$ cat config.mk
export PLATFORM = asap7
export DESIGN_NAME = input_arbiter
export DESIGN_NICKNAME = d
export VERILOG_FILES = /design/src/rtl/input_arbiter.sv
export SDC_FILE = /design/constraint.sdc
export NUM_CORES = 1
export LEC_CHECK = 0
export BUFFER_PORTS_ARGS = -buffer_cell BUFx2_ASAP7_75t_R
export CORE_AREA = 1.2 1.2 7.4 7.6
export CORNER = BC
export CTS_CLUSTER_SIZE = 40
export DETAILED_ROUTE_END_ITERATION = 8
export DIE_AREA = 0 0 8.6 8.8
export GPL_TIMING_DRIVEN = 0
export PLACE_DENSITY = 0.83
export SLEW_MARGIN = 20
export SYNTH_ARGS = -nofsm -noshare
export SYNTH_HDL_FRONTEND = slang
export SYNTH_SLANG_ARGS = --single-unit
$ cat constraint.sdc
# times in ps, capacitances in fF
create_clock -name clk -period 190 [get_ports clk]
set_input_delay 0 -clock clk [delete_from_list [all_inputs] [get_ports clk]]
set_output_delay 0 -clock clk [all_outputs]
set_load 0.5 [all_outputs]
$ cat src/rtl/input_arbiter.sv
// Two-source command arbiter (manual/auto) for the kitchen game: fixed hold, one-cycle gap, starvation guard.
// Optional forced release of a stuck owner is compiled in with `define ARB_TIMEOUT_EN.
module input_arbiter #(
  parameter int HOLD_CYC   = 4,
  parameter int STARVE_MAX = 3,
  parameter int TIMEOUT    = 255
) (
  input  logic       clk,
  input  logic       rst,
  input  logic       req_man,
  input  logic [7:0] cmd_man,
  input  logic       req_auto,
  input  logic [7:0] cmd_auto,
  input  logic       mode_auto,
  output logic [7:0] in_bits,
  output logic       gnt_man,
  output logic       gnt_auto,
  output logic       done_man,
  output logic       done_auto,
  output logic       busy,
  output logic       timeout,
  output logic [1:0] state_arb
);
  localparam int CNT_MAX = (HOLD_CYC > TIMEOUT) ? HOLD_CYC : TIMEOUT;
  localparam int CNT_W   = $clog2(CNT_MAX + 1);
  localparam int SW_RAW  = $clog2(STARVE_MAX + 1);
  localparam int ST_W    = (SW_RAW > 2) ? SW_RAW : 2;
  localparam logic [CNT_W-1:0] HOLD_LAST  = CNT_W'(HOLD_CYC - 1);
  localparam logic [ST_W-1:0]  STARVE_LIM = ST_W'(STARVE_MAX);
`ifdef ARB_TIMEOUT_EN
  localparam logic [CNT_W-1:0] TIMEOUT_LAST = CNT_W'(TIMEOUT - 1);
`endif

  typedef enum logic [1:0] {
    ST_IDLE  = 2'd0,
    ST_GRANT = 2'd1,
    ST_GAP   = 2'd2
  } state_t;

  state_t            r_state, w_state_next;
  logic              r_owner, w_owner_next;          // 1 = auto owns the bus
  logic [CNT_W-1:0]  r_cnt, w_cnt_next;
  logic              r_past_hold, w_past_next;
  logic [ST_W-1:0]   r_starve, w_starve_next, w_starve_eff;
  logic              r_mode_prev;
  logic              r_force_valid, w_force_next;
  logic              r_force_src, w_force_src_next;
  logic [7:0]        r_in_bits, w_in_bits_next;
  logic              r_gnt_man, r_gnt_auto, r_done_man, r_done_auto, r_busy, r_timeout;
  logic              w_done_next, w_timeout_next, w_win_auto, w_owner_req, w_other_req;

  // A preference flip restarts fairness accounting from scratch.
  assign w_starve_eff = (mode_auto != r_mode_prev) ? '0 : r_starve;

  always_comb begin
    w_state_next     = r_state;
    w_owner_next     = r_owner;
    w_cnt_next       = r_cnt;
    w_past_next      = r_past_hold;
    w_starve_next    = w_starve_eff;
    w_force_next     = r_force_valid;
    w_force_src_next = r_force_src;
    w_in_bits_next   = 8'h00;
    w_done_next      = 1'b0;
    w_timeout_next   = 1'b0;
    w_win_auto       = 1'b0;
    w_owner_req      = r_owner ? req_auto : req_man;
    w_other_req      = mode_auto ? req_man : req_auto;

    case (r_state)
      ST_IDLE: begin
        if (req_man || req_auto) begin
          if (req_man && req_auto) begin
            if (r_force_valid)                  w_win_auto = r_force_src;
            else if (w_starve_eff == STARVE_LIM) w_win_auto = ~mode_auto;
            else                                 w_win_auto = mode_auto;
          end else begin
            w_win_auto = req_auto;
          end
          if ((w_win_auto == mode_auto) && w_other_req)
            w_starve_next = (w_starve_eff < STARVE_LIM) ? w_starve_eff + ST_W'(1) : STARVE_LIM;
          else
            w_starve_next = '0;
          w_force_next   = 1'b0;
          w_state_next   = ST_GRANT;
          w_owner_next   = w_win_auto;
          w_cnt_next     = '0;
          w_past_next    = 1'b0;
          w_in_bits_next = w_win_auto ? cmd_auto : cmd_man;
        end
      end

      ST_GRANT: begin
        w_in_bits_next = r_in_bits;
        if (!r_past_hold) begin
          if (r_cnt < HOLD_LAST) begin
            w_cnt_next = r_cnt + CNT_W'(1);
          end else if (!w_owner_req) begin
            w_state_next = ST_GAP;
          end
`ifdef ARB_TIMEOUT_EN
          else begin
            w_past_next = 1'b1;
            w_cnt_next  = '0;
          end
`endif
        end
`ifdef ARB_TIMEOUT_EN
        else if (!w_owner_req) begin
          w_state_next = ST_GAP;
        end else if (r_cnt == TIMEOUT_LAST) begin
          w_state_next     = ST_GAP;
          w_timeout_next   = 1'b1;
          w_force_next     = 1'b1;
          w_force_src_next = ~r_owner;
        end else begin
          w_cnt_next = r_cnt + CNT_W'(1);
        end
`endif
        if (w_state_next == ST_GAP) begin
          w_in_bits_next = 8'h00;
          w_done_next    = 1'b1;
          w_cnt_next     = '0;
          w_past_next    = 1'b0;
        end
      end

      ST_GAP:  w_state_next = ST_IDLE;
      default: w_state_next = ST_IDLE;
    endcase
  end

  always_ff @(posedge clk) begin
    if (rst) begin
      r_state       <= ST_IDLE;
      r_owner       <= 1'b0;
      r_cnt         <= '0;
      r_past_hold   <= 1'b0;
      r_starve      <= '0;
      r_mode_prev   <= 1'b0;
      r_force_valid <= 1'b0;
      r_force_src   <= 1'b0;
      r_in_bits     <= 8'h00;
      r_gnt_man     <= 1'b0;
      r_gnt_auto    <= 1'b0;
      r_done_man    <= 1'b0;
      r_done_auto   <= 1'b0;
      r_busy        <= 1'b0;
      r_timeout     <= 1'b0;
    end else begin
      r_state       <= w_state_next;
      r_owner       <= w_owner_next;
      r_cnt         <= w_cnt_next;
      r_past_hold   <= w_past_next;
      r_starve      <= w_starve_next;
      r_mode_prev   <= mode_auto;
      r_force_valid <= w_force_next;
      r_force_src   <= w_force_src_next;
      r_in_bits     <= w_in_bits_next;
      r_gnt_man     <= (w_state_next == ST_GRANT) && !w_owner_next;
      r_gnt_auto    <= (w_state_next == ST_GRANT) && w_owner_next;
      r_done_man    <= w_done_next && !r_owner;
      r_done_auto   <= w_done_next && r_owner;
      r_busy        <= (w_state_next != ST_IDLE);
      r_timeout     <= w_timeout_next;
    end
  end

  assign in_bits   = r_in_bits;
  assign gnt_man   = r_gnt_man;
  assign gnt_auto  = r_gnt_auto;
  assign done_man  = r_done_man;
  assign done_auto = r_done_auto;
  assign busy      = r_busy;
  assign timeout   = r_timeout;
  assign state_arb = r_state;
endmodule

After elaboration in Yosys (flattened, before gate mapping):

Cells that the tools add are included.

* bits in registers: 28
* word-level logic and storage cells: 74

* multiplexer cells: 33
* equal/unequal tests: 10
* order comparisons: 2
* $add $sub $neg: 2
* reductions and logical operators: 14
* bitwise logic cells: 1

Operator list (number)
* 2-to-1 mux 8 bit: 7
* case mux 8 bit (2 select lines): 2
* 2-to-1 mux 2 bit: 10
* 2-to-1 mux 1 bit: 12
* adder 8 x 1 -> 8 bit (second input constant): 1
* less-than comparator 8 x 2 -> 1 bit (second input constant): 1
* logical AND 1 bit: 6
* inequality test 3 bit (second input constant): 2
* == test 2 x 1 -> 1 bit (second input constant): 2
* == test 2 bit (second input constant): 2
* inequality test 2 bit (second input constant): 2
* case mux 2 bit (2 select lines): 1
* AND reduction 4 bit: 1
* nonzero test 2 bit: 2
* AND reduction 3 bit: 1
* adder 2 x 1 -> 2 bit (second input constant): 1
* zero test 1 bit: 2
* zero test 2 bit: 1
* less-than comparator 2 bit (second input constant): 1
* case mux 1 bit (2 select lines): 1
* == test 1 bit: 1
* logical OR 1 bit: 1
* inequality test 1 bit: 1
* NOT 1 bit: 1

Logic depth before layout (Yosys ltp):

Gate-level depths: netlist of run 1.

* word-level depth: 12
* depth in mapped cells: 6
* gate-level depth less buffers: 6

Worst setup path after synthesis of run 1:

No wires, ideal clock.

* path kind: register to register
* start: register r_cnt[0]
* end: register r_gnt_man (netlist: gnt_man)
* cell stages (with the launch flop): 7
* slack: 6.4 ps
* path buffers: 0
* data arrival time: 168.6 ps
* library setup time: 14.9 ps
* cells stage by stage: DFFHQNx1 > OA211x2 > AO221x2 > AND4x2 > NOR2x2 > INVx4 > AND2x4

* cells in the longest elaborated chain, start to end: 7

Ends and longest elaborated chain
* start: declaration: line 42 `logic [CNT_W-1:0] r_cnt, w_cnt_next;`
* start signal: assignment: line 153 `r_cnt <= w_cnt_next;`
* less-than comparator 8 x 2 -> 1 bit: line 96 `if (r_cnt < HOLD_LAST) begin`
* 2-to-1 mux 2 bit: line 96
* 2-to-1 mux 2 bit: line 95 `if (!r_past_hold) begin`
* 2-to-1 mux 2 bit: line 70 `case (r_state)`
* case mux 2 bit (2 select lines): line 70
* == test 2 x 1 -> 1 bit: line 160 `r_gnt_man <= (w_state_next == ST_GRANT) && !w_owner_next;`
* logical AND 1 bit: line 160
* end signal: assignment: line 160
* end: declaration: line 49 `logic r_gnt_man, r_gnt_auto, r_done_man, r_done_auto, r_busy, r_timeout;`

Every way passes these cells. The select of a mux whose other input is x is not followed.
A chain may end at the register's enable or synchronous reset.

Worst setup path after layout of run 1:

* start: register r_cnt[4]
* end: register r_gnt_man (netlist: gnt_man)

The elaborated chain is that of the path after synthesis.

==> results.md, run 1 <==
- Counting distinct cell types in the post-synthesis netlist gives 30.
- The congestion estimate from routability-driven global placement came to 0.495.
- The data required time at the worst endpoint is 220 ps.
- The TritonCTS buffer count is 3.
- The wire length per cell is 1.48 um.
- The height of the die is 8.80 um.
- The worst path meets setup with 4.07 ps of slack.
- The area of the core is 38.2 um2.
- At the worst endpoint, the arrival time is 216 ps.
- The DRC violation count after routing is 0.
- The flow ran to the end, and the final reports show no timing, DRC or antenna violations.
- STA classifies the critical path startpoint as a register.
- After detailed routing, the wire length on M2 is 124 um.
- After synthesis the cells add up to 17.7 um2.
- The number of nets with antenna violations after detailed routing is 0.
- Summed over all layers, the routed wires come to 368 um.
- The placed instances occupy a cell area of 21.5 um2.
- The normalized max-slew margin is 82.8%.
- No sink is reached through more buffers than the 2 on the longest clock path.
- In this run the power density over the cells is 18900 nW/um2.
- Clock latency on the worst-skew pair, taken at its later pin, is 37 ps.
- The total half-perimeter wirelength after legalization and detailed placement is 275 um.
- The initial core utilization is 46.3%.
- The overall overflow remaining after global route is 0.
- The commonest non-fill, non-tap cell in the layout is BUFx2_ASAP7_75t_R.
- The number of rows in the core area is 23.
- The tree built by TritonCTS fans out to 27 sinks.
- The number of maximum-capacitance violations is 0.
- Detailed routing placed a total of 59 um of wire on M4.
- For this run, the top clock speed supported by timing is 5380 MHz.
- The total number of nets in the final design is 224.
- In the layout the commonest cells are 67 x BUFx2_ASAP7_75t_R, 25 x DFFHQNx1_ASAP7_75t_R, 20 x INVx1_ASAP7_75t_R, 12 x OA21x2_ASAP7_75t_R.
- The M3 wire length is 174 um.
- Counting every net in the synthesized netlist gives 156.
- The post-synthesis instance total is 135.
- By area the synthesized netlist is led by DFFHQNx1_ASAP7_75t_R 44%, OA21x2_ASAP7_75t_R 6.9%, AO32x1_ASAP7_75t_R 5.3%.
- The post-detailed-route via-to-cell ratio is 5.79.
- The detailed router placed 1437 vias in this run.
- TritonCTS built the clock tree.
- The class of the tightest hold or removal check is in2reg.
- The cell chosen for the clock root is BUFx2_ASAP7_75t_R.
- Setup violations remaining at the end of the flow were counted as 0.
- For this run, the number of Yosys warnings is 1.
- The minimum setup slack after placement is -3.59 ps.
- The design area is 24.1 um2.
- The pre-antenna-repair detailed-routing pass consisted of 3 iterations.
- After synthesis the netlist holds a flip-flop and latch count of 27.
- The fraction of post-synthesis cell area in the top cell type by area is 44.5%.
- CTS built an H-tree with a depth of 1.
- The worst setup path is captured at a register.
- In the global route stage, M3 resource usage came out at 12.3%.
- The count of routing violations after the opening detailed-route iteration is 5.
- Clock-pin slew was measured on the worst setup and hold paths at 31 ps.
- The first global-routing pass estimated 611 um of wire.
- The number of global-route vias before repair was 1469.
- In the finished design, the share of the clock period the worst path needs comes to 97.9%.
- The worst-case vdd ir drop is 5.20 mV.
- The actual transition at the worst max-transition pin is 55.1 ps.
- The count of buffers added on input and output ports is 34.
- From left edge to right edge, the die measures 8.60 um.
- The mean instance size in the synthesized netlist is 0.131 um2.
- Setup repair after global routing left no endpoint under its margin.
- Between clock sinks in the finished design, the worst skew comes to 2.93 ps.
- The time the worst path needs with I/O delays and setup is 186 ps.
- The total track usage is 6.16%.
- The analysis attributes to cell leakage a power of 14.1 nW.
- Global routing used 11.5% of the available M2 tracks.
- The number of placed I/O pins is 37.
- The floorplan step defined a die boundary enclosing 75.7 um2.
- The number of pins with negative max-slew slack in the final report is 0.
- Entering global routing, the biggest net connects 15 pins.
- The post-route netlist has 51.0% of its cells at a drive strength greater than 1.
- Of all nets on the critical path, the largest fanout is 6.
- The global routing usage on M4 is 4.37%.
- Of all cell types, the one taking the most synthesized area is DFFHQNx1_ASAP7_75t_R.
- Sequential cells were found to cover 44.5% of the synthesized design area.
- After global routing, the most crowded layer is M3.
- The diode insertion count for antenna repair is 0.
- The number of inserted filler cells in the final layout is 203.
- The area growth from synthesis to layout is 36.3%.
- The critical setup path kind is reg2reg.
- The hold violation total from the final report is 0.
[metal layers]
layer,vias to the layer above,part of all wire (%)
M7,-,0
M4,15,16
M5,0,2.4
M3,88,47
M6,0,0
M1,599,-
M2,735,34
[power breakdown]
group          switching [mW]  internal, mW  total, mW  leakage, nW
registers             0.00791         0.234      0.242         4.48
logic                  0.0577        0.0654      0.123         9.40
clock network          0.0620        0.0284     0.0903        0.174
[cells by family (layout without fill, tap and decap cells)]
| group | count (synthesis) | count (layout) | synth area share (%) |
|---|---|---|---|
| AOI/OAI and AO/OA | 41 | 41 | 25.1 |
| and+or+nand+nor | 38 | 38 | 21.3 |
| DFF | 27 | 27 | 44.5 |
| buffers and inverters | 27 | 94 | 7.91 |
| other | 1 | 1 | 0.247 |
| xor gates and xnor gates | 1 | 1 | 0.906 |
[synth_stat cells (all sizes together)]
cell    count
AO221       1
OAI21       1
AO32        8
XNOR2       1
INV        22
NAND2       4
NOR2       12
OR5         2
AO21       10
AOI22       1
AND2        7
OR3         4
OR4         3
NOR3        1
OA211       2
AND3        1
BUF         5
DFFHQN     27
AOI21       5
TIELO       1
AND4        3
AOI211      1
AND5        1
OA21       12
[state kept, by name (all words and copies together) (netlist names)]
signal / cells
r_mode_prev: 1
gnt_auto: 1
r_starve: 2
done_auto: 1
state_arb: 2
r_owner: 1
r_cnt: 8
busy: 1
done_man: 1
gnt_man: 1
in_bits: 8
[critical path, cell delays in order, from the launching register on]
cell                  delay [ps]
DFFHQNx1_ASAP7_75t_R          46
AND4x2_ASAP7_75t_R            31
AO221x2_ASAP7_75t_R           28
AND4x2_ASAP7_75t_R            37
NOR2x2_ASAP7_75t_R            14
INVx4_ASAP7_75t_R              7
AND2x4_ASAP7_75t_R            13
[path summary, 6_finish.rpt]
path	from	end	slack, ps	cells after the start
worst max register to register	r_cnt[4]	gnt_man	4	6
worst max-delay path	r_cnt[4]	gnt_man	4	6
worst min register to register	r_cnt[5]	r_cnt[5]	38	1
worst min-delay path	rst	busy	3	4
[area by class of cell]
type / count / area, um2 / area share (%)
plain buffers: 5 / 0.379 / 1.57
repair buffers: 63 / 4.77 / 19.8
clock buffers: 4 / 0.292 / 1.21
tie cells: 1 / 0.0437 / 0.181
well taps: 46 / 1.34 / 5.56
flip-flops and latches: 27 / 7.90 / 32.7
inverters: 22 / 1.02 / 4.23
multi-input cells: 80 / 8.38 / 34.7
[timing repair]
action                                  CTS  global route
gates resized for setup                   1             1
hold buffers                             24             1
endpoints found under the setup margin    1             5
hold endpoints to repair                 18             1
pin swaps                                 1             1
setup buffers                             3             1
[stage by stage]
step | util [%] | total power [mW] | hold slack, ps | std cells | TNS [ps]
after floorplan | - | 0.325 | 2.96 | 135 | 0
final | 63.1 | 0.455 | 2.90 | 248 | 0
after CTS | 62.7 | 0.456 | 0.0841 | 246 | 0
after detailed placement | 56.3 | 0.354 | 17.0 | 215 | -3.59
after global placement | 56.3 | 0.352 | 17.1 | 215 | -1.08
after global routing | 63.1 | 0.470 | 2.23 | 248 | 0
No activity file was read; power rests on OpenSTA's default activity.
==> run 2, diff against run 1 <==
--- a/config.mk
+++ b/config.mk
@@ -5,14 +5,15 @@
 export SDC_FILE = /design/constraint.sdc
 export NUM_CORES = 1
 export LEC_CHECK = 0
+export ABC_AREA = 1
 export BUFFER_PORTS_ARGS = -buffer_cell BUFx2_ASAP7_75t_R
-export CORE_AREA = 1.2 1.2 7.4 7.6
+export CORE_AREA = 1.2 1.2 8.1 8.3
 export CORNER = BC
 export CTS_CLUSTER_SIZE = 40
 export DETAILED_ROUTE_END_ITERATION = 8
-export DIE_AREA = 0 0 8.6 8.8
+export DIE_AREA = 0 0 9.3 9.5
 export GPL_TIMING_DRIVEN = 0
-export PLACE_DENSITY = 0.83
+export PLACE_DENSITY = 0.8
 export SLEW_MARGIN = 20
 export SYNTH_ARGS = -nofsm -noshare
 export SYNTH_HDL_FRONTEND = slang
==> run 2 against run 1 <==
Compared with the run above:
- first-iteration DRC count increased to 3.0 times the previous value
- wire length up 3.3%
- power is 7.7% higher
- maximum frequency increased by 2.1%
- via count up 8.1%
- clock skew rose by 0.84 ps
- combinational power rose by 8%
- register-to-register slack improved by 4 ps
- sequential power fell by 4%
- area after synthesis rose by 22%
- clock-buffer cell count stayed put
- clock power increased by 37%
- critical path type unchanged
- largest cell class unchanged
==> results.md, run 2 <==
- The total length of routed wires is 380 um.
- Of all cell types, the one taking the most synthesized area is DFFHQNx1_ASAP7_75t_R.
- Leaving out fill and tap cells, the most frequent cells in the layout are 75 x BUFx2_ASAP7_75t_R, 44 x INVx1_ASAP7_75t_R, 27 x DFFHQNx1_ASAP7_75t_R, 25 x NAND2x1_ASAP7_75t_R, 21 x AOI21x1_ASAP7_75t_R.
- Together, buffers and inverters on the worst path number 4.
- In this run the number of H-tree levels came out at 1.
- The actual transition at the worst max-transition pin is 81.0 ps.
- The die span in x is 9.30 um.
- The total clock sinks is 27.
- For the final routed database, the setup TNS stands at 0 ps.
- The tool flagged a number of max-cap violations equal to 0.
- The overall overflow remaining after global route is 0.
- The critical path starts at r_starve[0].
- The buffer depth of the longest clock path is 2.
- The layout overhead on the synthesized area is 32.6%.
- The region available for standard cell placement spans 46.3 um2.
- The global placer's final weighted congestion is 0.479.
- The number of global-route vias before repair is 1601.
- Detailed placement finished with a half-perimeter wire length of 282 um.
- The floorplan step defined a die boundary enclosing 88.4 um2.
- The final route contains 1553 vias.
- The detailed-router iteration count before antenna repair is 2.
- The post-detailed-route via-to-cell ratio is 5.14.
- In this run the tool buffered the top-level ports with 35 buffer cells.
- The diode insertion count for antenna repair is 0.
- The count of routing violations after the opening detailed-route iteration is 15.
- For this run, the leading register cell type out of synthesis is DFFHQNx1_ASAP7_75t_R.
- Setup repair after global routing left no endpoint under its margin.
- For this run, design rule violations remaining after detail routing come to 0.
- In the final routing, the length of wire on M2 measures 129 um.
- The fraction of post-synthesis cell area in the top cell type by area is 36.5%.
- The class of the tightest hold or removal check is in2reg.
- The worst pin sits at a relative slew slack of 74.7%.
- Among all stages on the critical path, the largest delay is contributed by DFFHQNx1_ASAP7_75t_R.
- The cell chosen for the clock root is BUFx2_ASAP7_75t_R.
- The wire length of the first global-routing pass is 646 um.
- The height of the die is 9.50 um.
- The portion of the clock cycle consumed by the worst path in the final layout is 95.8%.
- For the worst setup path, the data required time is 224 ps.
- The overall power is 0.490 mW.
- The static leakage is 15.8 nW.
- The share of post-route cells with drive strength above 1 is 37.7%.
- The number of pins with negative max-slew slack in the final report came to 0.
- After detailed routing, the average wire length per cell comes to 1.26 um.
- The post-synthesis instance total is 178.
- Entering global routing, the biggest net connects 16 pins.
- The TritonCTS buffer count is 3.
- The net count of the finished layout is 274.
- The hold violation total from the final report is 0.
- The startpoint of the worst-slack reg-to-reg timing path is r_starve[0].
- The share of synthesized flip-flops with an asynchronous set or reset is 0%.
- The number of nets with antenna violations after detailed routing is 0.
- The most common cell in the synthesized netlist is INVx1_ASAP7_75t_R.
- In this run the worst path has a maximum fanout of 8.
- The synthesized netlist contains 24 unique library cells.
- TritonCTS built the clock tree.
- The sequential share of the synthesized area is 36.5%.
- Counting instances in the post-synthesis netlist gives the leading cell types as 44 x INVx1_ASAP7_75t_R, 27 x DFFHQNx1_ASAP7_75t_R, 25 x NAND2x1_ASAP7_75t_R, 21 x AOI21x1_ASAP7_75t_R, 10 x NAND3x1_ASAP7_75t_R.
- The initial core utilization is 46.6%.
- Synthesis inferred 27 register bits.
- The signal on the critical path passes through INVx1 > AND4x1 > OAI21x1 > BUFx3 > NAND3x1 > NAND2x1 > BUFx2 > AOI21x1 > BUFx2.
- Global routing consumed, over all layers together, 5.69% of the routing resources.
- The achievable clock frequency is 5490 MHz.
- The start point of the worst min-delay path is cmd_man[3].
- Setup violations remaining at the end of the flow were counted as 0.
- The sum of M4 wire segment lengths after detailed routing is 16 um.
- The post-cts repair resize count is 0.
- The critical setup path kind is reg2reg.
- The most numerous cell type found on the critical path is BUFx2_ASAP7_75t_R.
- The data arrival at the endpoint of the critical path is 216 ps.
- The worst setup path is launched from a register.
- The run finished with clean final reports.
- The post-synth design cell area is 21.5 um2.
- The ratio of total power to cell area is 17200 nW/um2.
- The family with the most delay on the worst path is buffers and inverters.
- The time the worst path needs with I/O delays and setup is 182 ps.
- The clock tree skew after final layout is 3.77 ps.
- Yosys attributes the largest share of cell area to DFFHQNx1_ASAP7_75t_R 37%, AOI21x1_ASAP7_75t_R 11%, NAND2x1_ASAP7_75t_R 10%.
- The number of placed I/O pins is 37.
- In the detailed route, the total length drawn on M3 is 205 um.
- Dividing the synthesized area by the synthesized cell count gives 0.121 um2.
- For this run, the number of Yosys warnings is 1.
- The post-CTS clock slew at the launch and capture registers of the worst setup and hold paths is 34 ps.
- The commonest non-fill, non-tap cell in the layout is BUFx2_ASAP7_75t_R.
- The worst setup path is captured at a register.
- IR analysis of the VDD net gives a maximum drop of 5.02 mV.
- The later-pin clock latency in the skew report is 38 ps.
- The number of rows in the core area is 25.
- Counting every net in the synthesized netlist gives 199.
- The highest cell delay on the worst timing path is 48 ps.
[run 2: cell types whose count changed in the layout (fill, tap and decap cells not counted), moves of 3 or more]
| cell | previous run | this run |
|---|---|---|
| INVx1_ASAP7_75t_R | 20 | 44 |
| NAND2x1_ASAP7_75t_R | 4 | 25 |
| AOI21x1_ASAP7_75t_R | 5 | 21 |
| OA21x2_ASAP7_75t_R | 12 | 0 |
| NAND3x1_ASAP7_75t_R | 0 | 10 |
| AO32x1_ASAP7_75t_R | 8 | 0 |
| BUFx2_ASAP7_75t_R | 67 | 75 |
| AO21x1_ASAP7_75t_R | 10 | 4 |
| AOI211x1_ASAP7_75t_R | 1 | 7 |
| NOR2x1_ASAP7_75t_R | 10 | 6 |
| OR3x1_ASAP7_75t_R | 4 | 0 |
| AND3x1_ASAP7_75t_R | 1 | 4 |
| OAI21x1_ASAP7_75t_R | 1 | 4 |
[run 2: kinds of logic after synthesis]
kind of cell | after synthesis | share of synthesized area [%]
and+or+nand+nor | 56 | 26.6
buffers and inverters | 55 | 13.1
AOI/OAI and AO/OA | 38 | 22.8
DFF | 27 | 36.5
xor gates and xnor gates | 1 | 0.744
other | 1 | 0.203
[run 2: repair_timing]
item,CTS,global route
hold endpoints to repair,25,0
setup endpoints to repair,0,1
hold buffers,34,0
setup buffers,0,1
[run 2: final timing paths]
path                            slack [ps]  cells past startpoint          to
worst max register to register           8                      9  in_bits[7]
worst max-delay path                     8                      9  in_bits[7]
worst min register to register          36                      1    r_cnt[5]
worst min-delay path                   0.4                      6  in_bits[3]
[run 2: area by class of cell]
type	instances	area (um2)
fill	254	17.7
multi-input combinational	95	10.8
sequential	27	7.87
timing repair buffer	70	5.12
inverter	48	2.17
tap	50	1.46
buffer	7	0.656
clock buffer	4	0.452
tie	1	0.0437
[run 2: report_power, final]
part	switching [mW]	internal [mW]	total [mW]
Combinational	0.0720	0.0612	0.133
Clock	0.0659	0.0576	0.124
Sequential	0.00573	0.228	0.233
Total	0.144	0.346	0.490
[run 2: tightest hold or removal path: stages]
cell and delay (ps):
BUFx2_ASAP7_75t_R 11, INVx1_ASAP7_75t_R 6, NAND3x1_ASAP7_75t_R 7, NAND2x1_ASAP7_75t_R 8, BUFx2_ASAP7_75t_R 13, AOI21x1_ASAP7_75t_R 6
[run 2: through the flow]
step / std cells / instance area (um2) / worst slack [ps] / utilization [%] / hold WS, ps
finish: 302 / 28.6 / 7.94 / 61.7 / 0.353
CTS: 301 / 28.5 / 6.43 / 61.5 / 0.0271
global route: 302 / 28.6 / 2.64 / 61.7 / 1.14
detailed placement: 263 / 25.6 / 18.9 / 55.2 / 19.0
global placement: 263 / 25.6 / 18.8 / 55.2 / 18.9
floorplan: 178 / 21.5 / 29.9 / - / 1.68
[run 2: per-layer routing]
metal / part of all wire [%] / vias up / GRT usage [%]
M1: - / 692 / -
M7: 0 / - / 0
M4: 4.2 / 28 / 1.00
M6: 0 / 0 / 0
M5: 7.6 / 0 / 3.54
M3: 54 / 51 / 12.7
M2: 34 / 782 / 10.3
